## config.mk

```make
export PLATFORM = asap7
export DESIGN_NAME = branch_retire_tracker_flat
export DESIGN_NICKNAME = d
export VERILOG_FILES = /design/src/rtl/branch_retire_tracker_if.sv /design/src/rtl/branch_retire_tracker.sv /design/src/flat_wrapper.sv
export SDC_FILE = /design/constraint.sdc
export NUM_CORES = 1
export LEC_CHECK = 0
export ABC_AREA = 1
export BUFFER_PORTS_ARGS = -buffer_cell BUFx2_ASAP7_75t_R
export CORE_MARGIN = 1
export CORE_UTILIZATION = 60
export CORNER = BC
export DETAILED_ROUTE_END_ITERATION = 10
export PLACE_DENSITY = 0.8
export SKIP_CTS_REPAIR_TIMING = 1
export SLEW_MARGIN = 5
export SYNTH_ARGS = -nofsm -noshare
export SYNTH_HDL_FRONTEND = slang
export SYNTH_SLANG_ARGS = --single-unit
```

## constraint.sdc

```tcl
# times in ps, capacitances in fF
create_clock -name clock -period 689 [get_ports clock]
set_clock_uncertainty 10 [all_clocks]
set_input_delay 34.45 -clock clock [delete_from_list [all_inputs] [get_ports clock]]
set_output_delay 34.45 -clock clock [all_outputs]
set_load 5 [all_outputs]
```

## src/rtl/branch_retire_tracker_if.sv

```systemverilog
// -----------------------------------------------------------------------------
// branch_retire_tracker_if
// Bundles the fetch / execute / ROB side of the branch retire tracker with the
// predictor update (rt_*) bus it produces.
//   master : the pipeline side (drives fetch alloc, execute resolve, ROB retire,
//            enable) and observes the tracker status and update bus.
//   slave  : the tracker itself.
// Signals:
//   enable                 global accept gate
//   fe_* / fe_alloc_ready / fe_alloc_tag     fetch-time allocation handshake
//   ex_*                   execute-stage resolution
//   rob_retire_branch / retire_ready         in-order retire handshake
//   rt_* / flush           one-cycle predictor update pulse and mispredict flush
//   count                  occupied entries
// -----------------------------------------------------------------------------
interface branch_retire_tracker_if #(
    parameter int BRQ_SIZE  = 8,
    parameter int OBQ_IDX_W = 5
);
    localparam int TAG_W = $clog2(BRQ_SIZE);
    localparam int CNT_W = TAG_W + 1;

    logic                 enable;
    logic                 fe_alloc_valid;
    logic                 fe_cond_branch;
    logic                 fe_direct_branch;
    logic [31:0]          fe_pc;
    logic                 fe_pred_taken;
    logic [31:0]          fe_pred_pc;
    logic [OBQ_IDX_W-1:0] fe_obq_index;
    logic                 fe_alloc_ready;
    logic [TAG_W-1:0]     fe_alloc_tag;
    logic                 ex_valid;
    logic [TAG_W-1:0]     ex_tag;
    logic                 ex_taken;
    logic [31:0]          ex_target;
    logic                 rob_retire_branch;
    logic                 retire_ready;
    logic                 rt_en_branch;
    logic                 rt_cond_branch;
    logic                 rt_direct_branch;
    logic                 rt_branch_taken;
    logic                 rt_prediction_correct;
    logic [31:0]          rt_pc;
    logic [31:0]          rt_calculated_pc;
    logic [OBQ_IDX_W-1:0] rt_branch_index;
    logic                 flush;
    logic [CNT_W-1:0]     count;

    modport master (
        output enable, fe_alloc_valid, fe_cond_branch, fe_direct_branch, fe_pc,
               fe_pred_taken, fe_pred_pc, fe_obq_index, ex_valid, ex_tag,
               ex_taken, ex_target, rob_retire_branch,
        input  fe_alloc_ready, fe_alloc_tag, retire_ready, rt_en_branch,
               rt_cond_branch, rt_direct_branch, rt_branch_taken,
               rt_prediction_correct, rt_pc, rt_calculated_pc, rt_branch_index,
               flush, count
    );

    modport slave (
        input  enable, fe_alloc_valid, fe_cond_branch, fe_direct_branch, fe_pc,
               fe_pred_taken, fe_pred_pc, fe_obq_index, ex_valid, ex_tag,
               ex_taken, ex_target, rob_retire_branch,
        output fe_alloc_ready, fe_alloc_tag, retire_ready, rt_en_branch,
               rt_cond_branch, rt_direct_branch, rt_branch_taken,
               rt_prediction_correct, rt_pc, rt_calculated_pc, rt_branch_index,
               flush, count
    );
endinterface

```

## src/rtl/branch_retire_tracker.sv

```systemverilog
// -----------------------------------------------------------------------------
// branch_retire_tracker
// Circular queue of in-flight predicted branches. Fetch allocates at the tail,
// execute records the actual outcome per entry, and the ROB retires the head
// in order. Each retire produces a one-cycle registered update on the rt_* bus
// for the predictor; a wrong prediction also raises flush and empties the
// whole queue, since every younger entry belongs to the squashed path.
// Ports:
//   clock  system clock
//   reset  synchronous, active-high
//   bus    branch_retire_tracker_if.slave (fetch/execute/ROB/update signals)
// -----------------------------------------------------------------------------
module branch_retire_tracker #(
    parameter int BRQ_SIZE  = 8,
    parameter int OBQ_SIZE  = 16,
    parameter int OBQ_IDX_W = $clog2(OBQ_SIZE) + 1
) (
    input logic                     clock,
    input logic                     reset,
    branch_retire_tracker_if.slave  bus
);
    localparam int TAG_W = $clog2(BRQ_SIZE);
    localparam int CNT_W = TAG_W + 1;

    typedef struct packed {
        logic                 cond;
        logic                 direct;
        logic [31:0]          pc;
        logic                 pred_taken;
        logic [31:0]          pred_pc;
        logic [OBQ_IDX_W-1:0] obq_index;
        logic                 ex_taken;
        logic [31:0]          ex_target;
    } entry_t;

    // Prediction is right only if the direction matches and, when taken,
    // the target matches too (a not-taken target is irrelevant).
    function automatic logic pred_correct(input entry_t e);
        return (e.ex_taken == e.pred_taken) &&
               (!e.ex_taken || (e.ex_target == e.pred_pc));
    endfunction

    // Architectural next PC of the branch.
    function automatic logic [31:0] calc_pc(input entry_t e);
        return e.ex_taken ? e.ex_target : (e.pc + 32'd4);
    endfunction

    entry_t               entry_q [BRQ_SIZE];
    logic [BRQ_SIZE-1:0]  valid_q;
    logic [BRQ_SIZE-1:0]  resolved_q;
    logic [TAG_W-1:0]     head_q;
    logic [TAG_W-1:0]     tail_q;
    logic [CNT_W-1:0]     count_q;

    logic                 rt_en_q;
    logic                 rt_cond_q;
    logic                 rt_direct_q;
    logic                 rt_taken_q;
    logic                 rt_correct_q;
    logic [31:0]          rt_pc_q;
    logic [31:0]          rt_calc_pc_q;
    logic [OBQ_IDX_W-1:0] rt_index_q;
    logic                 flush_q;

    entry_t               head_e_s;
    logic                 alloc_ready_s;
    logic                 retire_ready_s;
    logic                 alloc_fire_s;
    logic                 resolve_fire_s;
    logic                 retire_fire_s;
    logic                 mispredict_s;
    logic                 head_correct_s;
    logic [CNT_W-1:0]     count_d;

    // Accept conditions; retire_ready looks only at registered state so a
    // same-cycle resolve of the head is never bypassed into a retire.
    always_comb begin
        head_e_s       = entry_q[head_q];
        alloc_ready_s  = !reset && (count_q < CNT_W'(BRQ_SIZE));
        retire_ready_s = valid_q[head_q] && resolved_q[head_q];
        alloc_fire_s   = bus.enable && bus.fe_alloc_valid && alloc_ready_s;
        resolve_fire_s = bus.enable && bus.ex_valid &&
                         valid_q[bus.ex_tag] && !resolved_q[bus.ex_tag];
        retire_fire_s  = bus.enable && bus.rob_retire_branch && retire_ready_s;
        head_correct_s = pred_correct(head_e_s);
        mispredict_s   = retire_fire_s && !head_correct_s;
        count_d        = count_q + CNT_W'(alloc_fire_s) - CNT_W'(retire_fire_s);
    end

    // Entry payload; occupancy is tracked by valid/resolved so no reset here.
    // A flush drops any same-cycle alloc or resolve.
    always_ff @(posedge clock) begin
        if (!reset && !mispredict_s) begin
            if (alloc_fire_s) begin
                entry_q[tail_q] <= '{cond:       bus.fe_cond_branch,
                                     direct:     bus.fe_direct_branch,
                                     pc:         bus.fe_pc,
                                     pred_taken: bus.fe_pred_taken,
                                     pred_pc:    bus.fe_pred_pc,
                                     obq_index:  bus.fe_obq_index,
                                     ex_taken:   1'b0,
                                     ex_target:  32'd0};
            end
            // Tail slot is always invalid, so it never collides with a resolve.
            if (resolve_fire_s) begin
                entry_q[bus.ex_tag].ex_taken  <= bus.ex_taken;
                entry_q[bus.ex_tag].ex_target <= bus.ex_target;
            end
        end
    end

    // Queue control state and the registered predictor update bus.
    always_ff @(posedge clock) begin
        if (reset) begin
            valid_q      <= {BRQ_SIZE{1'b0}};
            resolved_q   <= {BRQ_SIZE{1'b0}};
            head_q       <= {TAG_W{1'b0}};
            tail_q       <= {TAG_W{1'b0}};
            count_q      <= {CNT_W{1'b0}};
            rt_en_q      <= 1'b0;
            rt_cond_q    <= 1'b0;
            rt_direct_q  <= 1'b0;
            rt_taken_q   <= 1'b0;
            rt_correct_q <= 1'b0;
            rt_pc_q      <= 32'd0;
            rt_calc_pc_q <= 32'd0;
            rt_index_q   <= {OBQ_IDX_W{1'b0}};
            flush_q      <= 1'b0;
        end else begin
            rt_en_q <= retire_fire_s;
            flush_q <= mispredict_s;
            // Data fields hold their value between pulses.
            if (retire_fire_s) begin
                rt_cond_q    <= head_e_s.cond;
                rt_direct_q  <= head_e_s.direct;
                rt_taken_q   <= head_e_s.ex_taken;
                rt_correct_q <= head_correct_s;
                rt_pc_q      <= head_e_s.pc;
                rt_calc_pc_q <= calc_pc(head_e_s);
                rt_index_q   <= head_e_s.obq_index;
            end

            if (mispredict_s) begin
                valid_q    <= {BRQ_SIZE{1'b0}};
                resolved_q <= {BRQ_SIZE{1'b0}};
                head_q     <= {TAG_W{1'b0}};
                tail_q     <= {TAG_W{1'b0}};
                count_q    <= {CNT_W{1'b0}};
            end else begin
                if (resolve_fire_s) begin
                    resolved_q[bus.ex_tag] <= 1'b1;
                end
                // Alloc (tail) and retire (head) never hit the same slot:
                // alloc needs a non-full queue, retire a non-empty one.
                if (alloc_fire_s) begin
                    valid_q[tail_q]    <= 1'b1;
                    resolved_q[tail_q] <= 1'b0;
                    tail_q             <= tail_q + TAG_W'(1);
                end
                if (retire_fire_s) begin
                    valid_q[head_q] <= 1'b0;
                    head_q          <= head_q + TAG_W'(1);
                end
                count_q <= count_d;
            end
        end
    end

    assign bus.fe_alloc_ready        = alloc_ready_s;
    assign bus.fe_alloc_tag          = reset ? {TAG_W{1'b0}} : tail_q;
    assign bus.retire_ready          = retire_ready_s;
    assign bus.count                 = count_q;
    assign bus.rt_en_branch          = rt_en_q;
    assign bus.rt_cond_branch        = rt_cond_q;
    assign bus.rt_direct_branch      = rt_direct_q;
    assign bus.rt_branch_taken       = rt_taken_q;
    assign bus.rt_prediction_correct = rt_correct_q;
    assign bus.rt_pc                 = rt_pc_q;
    assign bus.rt_calculated_pc      = rt_calc_pc_q;
    assign bus.rt_branch_index       = rt_index_q;
    assign bus.flush                 = flush_q;
endmodule

```

## src/flat_wrapper.sv

```systemverilog
// flat-port wrapper written by rule: the top's interface ports become plain ports
module branch_retire_tracker_flat 
#(
    parameter int BRQ_SIZE  = 8,
    parameter int OBQ_SIZE  = 16,
    parameter int OBQ_IDX_W = $clog2(OBQ_SIZE) + 1
)
  (clock, reset, bus_enable, bus_fe_alloc_valid, bus_fe_cond_branch, bus_fe_direct_branch, bus_fe_pc, bus_fe_pred_taken, bus_fe_pred_pc, bus_fe_obq_index, bus_ex_valid, bus_ex_tag, bus_ex_taken, bus_ex_target, bus_rob_retire_branch, bus_fe_alloc_ready, bus_fe_alloc_tag, bus_retire_ready, bus_rt_en_branch, bus_rt_cond_branch, bus_rt_direct_branch, bus_rt_branch_taken, bus_rt_prediction_correct, bus_rt_pc, bus_rt_calculated_pc, bus_rt_branch_index, bus_flush, bus_count);
  branch_retire_tracker_if #(.BRQ_SIZE(BRQ_SIZE), .OBQ_IDX_W(OBQ_IDX_W)) bus_i ();
  input logic clock;
  input logic reset;
  input wire logic [$bits(bus_i.enable)-1:0] bus_enable;
  input wire logic [$bits(bus_i.fe_alloc_valid)-1:0] bus_fe_alloc_valid;
  input wire logic [$bits(bus_i.fe_cond_branch)-1:0] bus_fe_cond_branch;
  input wire logic [$bits(bus_i.fe_direct_branch)-1:0] bus_fe_direct_branch;
  input wire logic [$bits(bus_i.fe_pc)-1:0] bus_fe_pc;
  input wire logic [$bits(bus_i.fe_pred_taken)-1:0] bus_fe_pred_taken;
  input wire logic [$bits(bus_i.fe_pred_pc)-1:0] bus_fe_pred_pc;
  input wire logic [$bits(bus_i.fe_obq_index)-1:0] bus_fe_obq_index;
  input wire logic [$bits(bus_i.ex_valid)-1:0] bus_ex_valid;
  input wire logic [$bits(bus_i.ex_tag)-1:0] bus_ex_tag;
  input wire logic [$bits(bus_i.ex_taken)-1:0] bus_ex_taken;
  input wire logic [$bits(bus_i.ex_target)-1:0] bus_ex_target;
  input wire logic [$bits(bus_i.rob_retire_branch)-1:0] bus_rob_retire_branch;
  output wire logic [$bits(bus_i.fe_alloc_ready)-1:0] bus_fe_alloc_ready;
  output wire logic [$bits(bus_i.fe_alloc_tag)-1:0] bus_fe_alloc_tag;
  output wire logic [$bits(bus_i.retire_ready)-1:0] bus_retire_ready;
  output wire logic [$bits(bus_i.rt_en_branch)-1:0] bus_rt_en_branch;
  output wire logic [$bits(bus_i.rt_cond_branch)-1:0] bus_rt_cond_branch;
  output wire logic [$bits(bus_i.rt_direct_branch)-1:0] bus_rt_direct_branch;
  output wire logic [$bits(bus_i.rt_branch_taken)-1:0] bus_rt_branch_taken;
  output wire logic [$bits(bus_i.rt_prediction_correct)-1:0] bus_rt_prediction_correct;
  output wire logic [$bits(bus_i.rt_pc)-1:0] bus_rt_pc;
  output wire logic [$bits(bus_i.rt_calculated_pc)-1:0] bus_rt_calculated_pc;
  output wire logic [$bits(bus_i.rt_branch_index)-1:0] bus_rt_branch_index;
  output wire logic [$bits(bus_i.flush)-1:0] bus_flush;
  output wire logic [$bits(bus_i.count)-1:0] bus_count;
  assign bus_i.enable = bus_enable;
  assign bus_i.fe_alloc_valid = bus_fe_alloc_valid;
  assign bus_i.fe_cond_branch = bus_fe_cond_branch;
  assign bus_i.fe_direct_branch = bus_fe_direct_branch;
  assign bus_i.fe_pc = bus_fe_pc;
  assign bus_i.fe_pred_taken = bus_fe_pred_taken;
  assign bus_i.fe_pred_pc = bus_fe_pred_pc;
  assign bus_i.fe_obq_index = bus_fe_obq_index;
  assign bus_i.ex_valid = bus_ex_valid;
  assign bus_i.ex_tag = bus_ex_tag;
  assign bus_i.ex_taken = bus_ex_taken;
  assign bus_i.ex_target = bus_ex_target;
  assign bus_i.rob_retire_branch = bus_rob_retire_branch;
  assign bus_fe_alloc_ready = bus_i.fe_alloc_ready;
  assign bus_fe_alloc_tag = bus_i.fe_alloc_tag;
  assign bus_retire_ready = bus_i.retire_ready;
  assign bus_rt_en_branch = bus_i.rt_en_branch;
  assign bus_rt_cond_branch = bus_i.rt_cond_branch;
  assign bus_rt_direct_branch = bus_i.rt_direct_branch;
  assign bus_rt_branch_taken = bus_i.rt_branch_taken;
  assign bus_rt_prediction_correct = bus_i.rt_prediction_correct;
  assign bus_rt_pc = bus_i.rt_pc;
  assign bus_rt_calculated_pc = bus_i.rt_calculated_pc;
  assign bus_rt_branch_index = bus_i.rt_branch_index;
  assign bus_flush = bus_i.flush;
  assign bus_count = bus_i.count;
  branch_retire_tracker #(.BRQ_SIZE(BRQ_SIZE), .OBQ_SIZE(OBQ_SIZE), .OBQ_IDX_W(OBQ_IDX_W)) u_core (.clock(clock), .reset(reset), .bus(bus_i));
endmodule
```

==> key figures, run 1 <==
Routing
  – Antenna Nets Post-Route: 0
  – First-pass iteration count of the detailed router: 7
  – Via Count: between 50000 and 60000
  – Remaining DRCs: 0
  – Final wirelength: 17.3 mm
  – Wire per inst: 2.97 um
  – Drt first-iter violations: between 1000 and 1500
  – Vias per cell: 8.60

STA
  – Final WS setup: 31.0 ps
  – Final Hold Fails: 0
  – Total Neg Setup Slack: 0 ps
  – Tcrit/Tclk final: 95.5%
  – Max-slew headroom: less than 1%
  – Post-layout min period: 658 ps
  – Hold slack: 1.18 ps
  – Final setup fails: 0
  – RSZ-0062 raised after global routing: false
  – Max-slew violation count: 0
  – FMAX: 1520 MHz
  – Slew @ Worst Pin: 319 ps

Yosys
  – FF+latch count, synth: 944
  – Distinct cells, synth: 40
  – Most used DFF post-synth: DFFHQNx1
  – Synth cell count leaders: OAI21x1, DFFHQNx1, NAND3x1, AOI21x1, INVx1
  – Synth Instances: approximately 5300
  – Synth async-reset ratio: 0%
  – Ranking of synthesized cells by area: DFFHQNx1, NAND3x1, OAI21x1
  – Avg Cell Area, Syn: around 0.14 um2
  – Syn Std Cell Area: about 760 um2
  – Synth area leader: DFFHQNx1
  – Top cell type's share of synthesized area: 36.2%
  – Synth warnings: 1
  – Net Count, Synth: 5365
  – Part of the Yosys area used for sequential elements: 36.2%
  – Count leader, synth: OAI21x1

Worst hold path
  – Worst Hold Class: in2reg

Die
  – Starting Density: between 60% and 70%
  – Die area: 1410 um2
  – FP Rows: 131
  – Die X: 37.6 um
  – Die height: 37.6 um
  – # IOs: around 200
  – Core Box Area: ~1300 um2

Place
  – DP HPWL: roughly 11 mm
  – Gp weighted congestion: 0.586
  – Port Buffer Count: between 150 and 200
  – Dpl cell area: 740 um2
  – Placement Setup Slack: around 110 ps

Pwr
  – Clock power share: 34.4%
  – PwrDens: roughly 6000 nW/um2
  – Int Pwr: approximately 3.4 mW
  – Pleak: 531 nW
  – Switching Share: 27.0%
  – Peak VDD IR: 3550 uV
  – Switching power total: 1.27 mW
  – Comb pwr share: 14.3%
  – Sequential power share: about half

Finish
  – Final Cell Area: approximately 790 um2
  – Fill count: 6126
  – Util after Layout: 63.0%
  – Fraction of layout cells with a size suffix above 1: between 10% and 20%
  – Area grow syn2layout: 4.29%
  – Diodes inserted: 0
  – Final net count: 5566

Clock tree
  – CTS Buffer Depth: 3
  – Clock root cell: BUFx8
  – TritonCTS clock tree: built
  – Clk sinks: about 940
  – Clk Latency, worst-skew pair: between 80 and 90 ps
  – CTS clk-pin slew, worst paths: around 17 ps
  – CTS Buf Count: 49
  – H-tree depth: 2

Worst setup path
  – Critical path endpoint category: flop
  – CP Max Fanout: 103
  – CP Launch Type: flop
  – Req. time, crit path: 751 ps
  – CP arrival: ~700 ps
  – Worst Path Class, Setup: reg2reg
  – Crit path largest cell delay: 82 ps
  – CP delay by family, top: simple AND/OR/NAND/NOR gates
  – CP Buf/Inv Count: 3
  – Worst path cell trace: BUFx6f > AOI21x1 > OAI21x1 > AOI21x1 > NOR2x1 > XNOR2x2 > NAND2x1 > NOR2x1 > NAND3x1 > NOR2x1 > NAND2x1 > AOI21x1 > BUFx6f > BUFx24 > NAND3x1 > OAI21x1
  – CP max-delay cell: DFFHQNx3

Run status
  – Status: completed

Global routing
  – Number of global-route vias before repair: 42800
  – Total gr overflow: 0
  – Global-route wire length before repair: approximately 25 mm
  – Gr usage total: 14.4%
  – Largest net degree at the start of global routing: 113

Job
  – MaxCap Viol Count: 0
==> worst min-delay path: cells and delay by family <==
family	cells	cell delay, ps
AO/OA/AOI/OAI	1	7
buffers and inverters	3	49
AND/OR/NAND/NOR	1	17
==> layout by cell type, fill, tap and decap left out, types with 9 or more instances in the layout <==
| master | n |
|---|---|
| OAI21x1 | 1119 |
| DFFHQNx1 | 941 |
| NAND3x1 | 846 |
| BUFx2 | 620 |
| AOI21x1 | 406 |
| INVx1 | 372 |
| AO21x1 | 346 |
| NOR2x1 | 205 |
| NAND2x1 | 109 |
| OA21x2 | 67 |
| BUFx3 | 62 |
| AND2x2 | 55 |
| BUFx16f | 46 |
| BUFx6f | 45 |
| AND3x1 | 27 |
| XOR2x2 | 27 |
| AOI211x1 | 25 |
| OAI22x1 | 17 |
| XNOR2x2 | 15 |
| OR2x2 | 12 |
| AO32x1 | 12 |
| BUFx12 | 12 |
| NOR3x1 | 10 |
| OA211x2 | 9 |
==> layer usage <==
metal	routed length, um	vias up	track usage [%]
M6	4	0	0
M1	-	18300	-
M3	8570	3384	28.8
M2	6050	28100	34.4
M4	2300	288	4.29
M5	346	2	2.53
M7	0	-	0
==> kinds of logic after synthesis <==
group | count (synthesis) | share of synthesized area (%)
flops | 944 | 36.2
simple gates | 1294 | 23.2
xor+xnor | 42 | 0.887
buf+inv | 948 | 9.74
compound gates | 2021 | 29.9
fa+ha+maj | 1 | 0.0269
==> worst paths after layout <==
path                         start               endpoint  slack [ps]  depth (start not counted)
max reg2reg                   flop  u_core.entry_q[4][11]          31                         16
min reg2reg  u_core.entry_q[3][98]  u_core.entry_q[3][98]          24                          1
max                           flop  u_core.entry_q[4][11]          31                         16
min              bus_ex_target[14]  u_core.entry_q[3][14]           1                          5
==> per-stage QoR <==
stage               cells  power, mW
CTS                  5401       4.65
finish               5816       4.70
detailed placement   5313       3.11
global placement     5313       3.10
floorplan            5250       3.05
global route         5816       4.78
==> power groups by stage <==
| stage | sequential, mW | combinational [mW] | clock (mW) |
|---|---|---|---|
| floorplan | 2.47 | 0.577 | 0 |
| global placement | 2.48 | 0.619 | 0 |
| detailed placement | 2.49 | 0.625 | 0 |
| CTS | 2.41 | 0.626 | 1.61 |
| global route | 2.42 | 0.695 | 1.67 |
| finish | 2.41 | 0.670 | 1.62 |
==> registers in the layout, indices dropped and copies added (netlist names), named ones only <==
name	count
u_core.bus.rt_prediction_correct	1
u_core.bus.flush	1
u_core.bus.rt_en_branch	1
u_core.bus.count	4
u_core.bus.rt_pc	32
u_core.resolved_q	8
u_core.bus.rt_branch_index	5
u_core.bus.rt_cond_branch	1
u_core.bus.rt_calculated_pc	32
u_core.head_q	3
u_core.tail_q	3
u_core.bus.rt_direct_branch	1
u_core.valid_q	8
u_core.bus.rt_branch_taken	1
u_core.entry_q	840
==> final cells by class <==
type | count | area [um2] | area share [%]
inverters | 378 | 16.8 | 2.11
clock buffers | 81 | 20.9 | 2.64
flip-flops and latches | 944 | 275 | 34.8
well taps | 328 | 9.56 | 1.21
clock inverters | 7 | 1.09 | 0.138
repair buffers | 720 | 57.3 | 7.23
multi-input cells | 3358 | 411 | 51.9
Power figures use the tool's default switching activity.
==> inputs of run 2 (changes only) <==
--- a/config.mk
+++ b/config.mk
@@ -12,6 +12,7 @@
 export CORNER = BC
 export DETAILED_ROUTE_END_ITERATION = 10
 export PLACE_DENSITY = 0.8
+export REMOVE_ABC_BUFFERS = 1
 export SKIP_CTS_REPAIR_TIMING = 1
 export SLEW_MARGIN = 5
 export SYNTH_ARGS = -nofsm -noshare
==> run 2 against run 1 <==
The run now ends with max-slew violations unresolved; clock-buffer cell count shrank 3; sequential cell count is the same; fmax rose by 1.0%; die area unchanged; wire length up 0.53%; global-route usage barely moved; non-clock buffer count up 4; critical path depth stayed put; first-iteration DRC count shrank 6.6%; critical endpoint is now u_core.entry_q[3][64]; highest routed layer unchanged.
==> key figures, run 2 (synthesized netlist as in run 1, its figures left out) <==
Die
  – # IOs: 198 (unchanged)
  – Core Box Area: 1260 um2 (unchanged)
  – FP Rows: 131 (unchanged)
  – Die X: 37.6 um (unchanged)
  – Die area: 1410 um2 (unchanged)
  – Die height: 37.6 um (unchanged)
  – Starting Density: 60.4% (unchanged)

Worst setup path
  – Worst Path Class, Setup: reg2reg
  – CP arrival: 715 ps (-6 ps)
  – CP Max Fanout: 67 (-35%)
  – Crit path largest cell delay: 78 ps (-4 ps)
  – Worst path cell trace: BUFx6f > AOI21x1 > OAI21x1 > AOI21x1 > NOR2x1 > XOR2x2 > NOR3x1 > NAND3x1 > NOR2x1 > NAND2x1 > AOI21x1 > BUFx6f > BUFx6f > NAND3x1 > BUFx2 > OAI21x1
  – CP Buf/Inv Count: 4 (+1)
  – CP Launch Type: flop
  – Critical path endpoint category: flop
  – CP delay by family, top: buffers and inverters
  – Req. time, crit path: 752 ps (about the same)
  – CP max-delay cell: DFFHQNx3

Routing
  – Routed wl M4: 2.02 mm (-12%)
  – Vias per cell: 8.68 (+1.0%)
  – WL M2: 6.16 mm (+1.9%)
  – Final wirelength: 17.4 mm (+0.53%)
  – Wire length on M3: 8.80 mm (+2.7%)
  – Via Count: 50500 (+1.1%)
  – Wire per inst: 2.98 um (+0.46%)
  – First-pass iteration count of the detailed router: 6 (-1)
  – Remaining DRCs: 0 (unchanged)
  – Drt first-iter violations: 1055 (-6.6%)
  – Antenna Nets Post-Route: 0 (unchanged)

Clock tree
  – CTS Buffer Depth: 3 (unchanged)
  – H-tree depth: 2 (unchanged)
  – Clk Latency, worst-skew pair: 87 ps (about the same)
  – Clk sinks: 944 (unchanged)
  – CTS clk-pin slew, worst paths: 15 ps (-2 ps)
  – Clock root cell: BUFx8
  – CTS Buf Count: 49 (unchanged)
  – TritonCTS clock tree: built

Finish
  – Fraction of layout cells with a size suffix above 1: 18.7% (+0.059 points)
  – Most frequent cells in the layout: OAI21x1, DFFHQNx1, NAND3x1
  – Fill count: 6185 (+0.96%)
  – Sequential cell area: 275 um2 (unchanged)
  – Layout Cells excl Fill: 5820 (+0.069%)
  – Area grow syn2layout: 4.09%
  – Multi-input gate area: 411 um2 (about the same)
  – Final Cell Area: 791 um2 (-0.19%)
  – Biggest register: u_core.entry_q
  – Commonest non-fill, non-tap cell in the layout: OAI21x1
  – Diodes inserted: 0 (unchanged)
  – Max reg flops: 840 (unchanged)
  – Final net count: 5570 (+0.072%)

STA
  – Final WS setup: 37.5 ps (+6.50 ps)
  – Slew @ Worst Pin: 347 ps (+27.8 ps)
  – Hold slack: 3.90 ps (+2.72 ps)
  – Post-layout min period: 652 ps (-6.50 ps)
  – FMAX: 1530 MHz (+1.0%)
  – Final Hold Fails: 0 (unchanged)
  – Max-slew violation count: 21 (+21)
  – Max-slew headroom: -8.33% (-8.7 points)
  – Final setup fails: 0 (unchanged)
  – Tcrit/Tclk final: 94.6% (-0.94 points)
  – Total Neg Setup Slack: 0 ps (unchanged)
  – RSZ-0062 raised after global routing: false

Pwr
  – Pleak: 528 nW (-0.67%)
  – PwrDens: 5850 nW/um2 (-1.4%)
  – Peak VDD IR: 3250 uV (-8.5%)

Worst hold path
  – Worst Hold Class: in2reg

Global routing
  – Number of global-route vias before repair: 42900 (+0.34%)
  – Total gr overflow: 0 (unchanged)
  – Gr usage total: 14.4% (about the same)
  – Largest net degree at the start of global routing: 123 (+8.8%)
  – Global-route wire length before repair: 25.4 mm (about the same)

Run status
  – Status: complete, but fails checks
  – Failing checks: max-slew violations

Place
  – Placement Setup Slack: 129 ps (+14.1 ps)
  – DP HPWL: 10.4 mm (-2.0%)
  – Placed Cells: 5299 (-0.26%)
  – Gp weighted congestion: 0.582 (-0.72%)
  – Dpl cell area: 738 um2 (-0.24%)
  – Port Buffer Count: 197 (unchanged)

Job
  – MaxCap Viol Count: 0 (unchanged)
## run 2: cell types whose count changed in the layout (fill, tap and decap cells not counted), sizes merged
cell     previous run  this run
CKINVDC             2         4
BUF               801       802
INV               383       384
## run 2: path summary, 6_finish.rpt
kind | start | end | cells after the start | slack (ps)
max | flop | u_core.entry_q[3][64] | 16 | 37
min | bus_fe_pred_pc[2] | u_core.entry_q[2][40] | 5 | 4
max reg2reg | flop | u_core.entry_q[3][64] | 16 | 37
min reg2reg | u_core.entry_q[7][93] | u_core.entry_q[7][93] | 1 | 25
## run 2: area by class of cell
type,count,area share [%]
Multi-Input combinational cell,3358,52.0
Sequential cell,944,34.8
Clock buffer,78,2.43
Inverter,378,2.12
Clock inverter,10,0.256
Timing Repair Buffer,724,7.12
Tap cell,328,1.21
## run 2: layer usage
| layer | share of wire (%) | global-route usage (%) | vias to the layer above |
|---|---|---|---|
| M1 | - | - | 18300 |
| M2 | 35 | 34.1 | 28600 |
| M3 | 51 | 29.6 | 3308 |
| M4 | 12 | 3.24 | 335 |
| M5 | 2.1 | 2.82 | 4 |
| M6 | 0.0058 | 0.106 | 0 |
| M7 | 0 | 0.0671 | - |
## run 2: through the flow
stage               total power [mW]  utilization, %
floorplan                       3.03               -
finish                          4.62            62.9
global route                    4.71            62.9
global placement                3.09            58.7
detailed placement              3.10            58.7
CTS                             4.58            60.4
## run 2: where the power goes
group	total, mW	switching, mW	internal [mW]
sequential	2.41	0.121	2.29
clock	1.55	0.764	0.785
combinational	0.665	0.381	0.284
## run 2: worst register-to-register path: stages, from the launching register on
cell	delay [ps]
DFFHQNx3	78
BUFx6f	39
AOI21x1	110
OAI21x1	14
AOI21x1	14
NOR2x1	16
XOR2x2	29
NOR3x1	11
NAND3x1	14
NOR2x1	18
NAND2x1	15
AOI21x1	19
BUFx6f	30
BUFx6f	58
NAND3x1	139
BUFx2	21
OAI21x1	7
==> inputs of run 3 (changes only) <==
--- a/config.mk
+++ b/config.mk
@@ -7,11 +7,12 @@
 export LEC_CHECK = 0
 export ABC_AREA = 1
 export BUFFER_PORTS_ARGS = -buffer_cell BUFx2_ASAP7_75t_R
+export CORE_ASPECT_RATIO = 0.6
 export CORE_MARGIN = 1
-export CORE_UTILIZATION = 60
+export CORE_UTILIZATION = 40
 export CORNER = BC
 export DETAILED_ROUTE_END_ITERATION = 10
-export PLACE_DENSITY = 0.8
+export RECOVER_POWER = 50
 export REMOVE_ABC_BUFFERS = 1
 export SKIP_CTS_REPAIR_TIMING = 1
 export SLEW_MARGIN = 5
==> run 3 against run 2 <==
The run ends with max-capacitance violations unresolved; worst setup slack better by 5.1 ps; die area is 47% higher; clock power is 14% higher; hold slack worse by 1.2 ps; non-clock buffer count is 145 lower; critical endpoint is now u_core.entry_q[5][59].
==> key figures, run 3 (synthesized netlist as in run 1, its figures left out) <==
Job
  – MaxCap Viol Count: 1 (+1)

Pwr
  – Comb pwr share: 13.7% (-0.7 points)
  – PwrDens: 6150 nW/um2 (+5.2%)
  – Peak VDD IR: 2870 uV (-12%)
  – Switching Share: 26.3% (-1.1 points)
  – Pleak: 522 nW (-1.0%)
  – Total Power: 4.83 mW (+4.4%)
  – Switching power total: 1.27 mW (+0.28%)
  – Int Pwr: 3.56 mW (+6.0%)
  – Sequential power share: 49.9% (-2.2 points)
  – Clock power share: 36.4% (+2.9 points)

Global routing
  – Number of global-route vias before repair: 42200 (-1.6%)
  – Largest net degree at the start of global routing: 102 (-17%)
  – Gr usage total: 11.2% (-3.2 points)
  – Total gr overflow: 0 (unchanged)
  – Global-route wire length before repair: 28.3 mm (+11%)

Clock tree
  – Clk sinks: 944 (unchanged)
  – CTS Buffer Depth: 3 (unchanged)
  – TritonCTS clock tree: built
  – Clk Latency, worst-skew pair: 79 ps (-7 ps)
  – H-tree depth: 2 (unchanged)
  – CTS clk-pin slew, worst paths: 16 ps (about the same)
  – Clock root cell: BUFx16f
  – CTS Buf Count: 46 (-6.1%)

Worst setup path
  – CP Launch Type: flop
  – Req. time, crit path: 743 ps (-9 ps)
  – Crit path largest cell delay: 79 ps (about the same)
  – FF-to-FF End: u_core.entry_q[5][59]
  – CP Max Fanout: 47 (-30%)
  – CP max-delay cell: DFFHQNx3
  – CP arrival: 700 ps (-15 ps)
  – Most used cell, CP: NOR2x1
  – R2r worst-path depth: 17 (+1)
  – Worst path cell trace: INVx5 > BUFx2 > NOR2x1 > NOR2x1 > OAI21x1 > NAND2x1 > XOR2x2 > NOR3x1 > NAND3x1 > NOR2x1 > NAND2x1 > AOI21x1 > BUFx12f > BUFx6f > BUFx6f > NAND3x1 > OAI21x1
  – CP delay by family, top: buffers and inverters
  – Critical path endpoint category: flop
  – FF-to-FF setup slack: 43 ps (+5 ps)
  – Worst Path Class, Setup: reg2reg
  – CP Buf/Inv Count: 5 (+1)

STA
  – Final setup fails: 0 (unchanged)
  – Post-layout min period: 646 ps (-5.15 ps)
  – FMAX: 1550 MHz (+0.80%)
  – Final Hold Fails: 0 (unchanged)
  – Max-slew headroom: 9.64% (+18 points)
  – Slew @ Worst Pin: 289 ps (-57.5 ps)
  – Max-slew violation count: 0 (-100%)
  – RSZ-0062 raised after global routing: false
  – Tcrit/Tclk final: 93.8% (-0.75 points)

Finish
  – Final net count: 5422 (-2.7%)
  – Most frequent cells in the layout: OAI21x1, DFFHQNx1, NAND3x1
  – Util after Layout: 41.7% (-21 points)
  – Biggest register: u_core.entry_q
  – Area grow syn2layout: 3.29%
  – Diodes inserted: 0 (unchanged)
  – Commonest non-fill, non-tap cell in the layout: OAI21x1
  – Fraction of layout cells with a size suffix above 1: 16.4% (-2.3 points)
  – Max reg flops: 840 (unchanged)
  – Final Cell Area: 784 um2 (-0.77%)

Die
  – FP Rows: 124 (-5.3%)
  – Starting Density: 40.4% (-20 points)
  – Die area: 2080 um2 (+47%)
  – # IOs: 198 (unchanged)
  – Core Box Area: 1880 um2 (+50%)
  – Die height: 35.8 um (-4.9%)
  – Die X: 58.3 um (+55%)

Run status
  – Failing checks: max-capacitance violations
  – Status: complete, but fails checks

Worst hold path
  – Hold Path Depth: 4 (-1)
  – HP Start: bus_rob_retire_branch
  – Worst Hold Class: in2reg

Place
  – Gp weighted congestion: 0.573 (-1.5%)
  – Dpl cell area: 744 um2 (+0.88%)
  – Port Buffer Count: 197 (unchanged)
  – DP HPWL: 12.9 mm (+24%)

Routing
  – Wire per inst: 3.49 um (+17%)
  – Antenna Nets Post-Route: 0 (unchanged)
  – Vias per cell: 8.82 (+1.5%)
  – Via Count: 50400 (-0.37%)
  – Drt first-iter violations: 850 (-19%)
  – Final wirelength: 19.9 mm (+15%)
  – Remaining DRCs: 0 (unchanged)
  – First-pass iteration count of the detailed router: 7 (+1)
## run 3: final cells by class
cell class              instances  area, um2
multi-input cells            3358        411
inverters                     378       16.8
flip-flops and latches        944        275
fillers                      8961       1100
clock buffers                  73       23.2
repair buffers                579       46.2
clock inverters                 6      0.889
well taps                     374       10.9
## run 3: worst max-delay path by stage
stage | start | endpoint | slack [ps] | depth (start not counted)
floorplan | flop | flop | -6599 | 15
global placement | flop | u_core.entry_q[7][35] | 113 | 16
detailed placement | flop | u_core.entry_q[5][37] | 109 | 16
CTS | flop | u_core.entry_q[5][37] | 102 | 17
global route | flop | u_core.entry_q[1][59] | 33 | 17
finish | flop | u_core.entry_q[5][59] | 43 | 17
## run 3: worst reg2reg max path, stage by stage (launching register included)
cell and delay (ps):
DFFHQNx3 79, INVx5 69, BUFx2 82, NOR2x1 51, NOR2x1 13, OAI21x1 8, NAND2x1 17, XOR2x2 29
NOR3x1 13, NAND3x1 14, NOR2x1 14, NAND2x1 13, AOI21x1 15, BUFx12f 24, BUFx6f 25, BUFx6f 67
NAND3x1 79, OAI21x1 12
## run 3: routing by layer
metal / wire length [um] / global-route usage (%) / share of wire, %
M2: 8710 / 29.6 / 44
M5: 394 / 1.94 / 2.0
M7: 0 / 0 / 0
M4: 1960 / 2.97 / 9.8
M6: 1 / 0.0118 / 0.0050
M3: 8870 / 20.2 / 44
## run 3: power groups by stage
stage,Clock [mW],Combinational (mW),Sequential (mW)
after floorplan,0,0.549,2.48
after global placement,0,0.630,2.48
after detailed placement,0,0.633,2.49
after CTS,1.76,0.633,2.41
after global routing,1.82,0.691,2.41
final,1.76,0.663,2.41
## run 3: through the flow
step	hold slack [ps]	setup TNS [ps]	setup WS, ps	std cells
after floorplan	19.2	-5399050	-6599	4680
after global placement	24.2	0	113	5391
after detailed placement	24.5	0	109	5392
after CTS	-36.7	0	102	5471
after global routing	-1.48	0	33.1	5712
final	2.72	0	42.6	5712
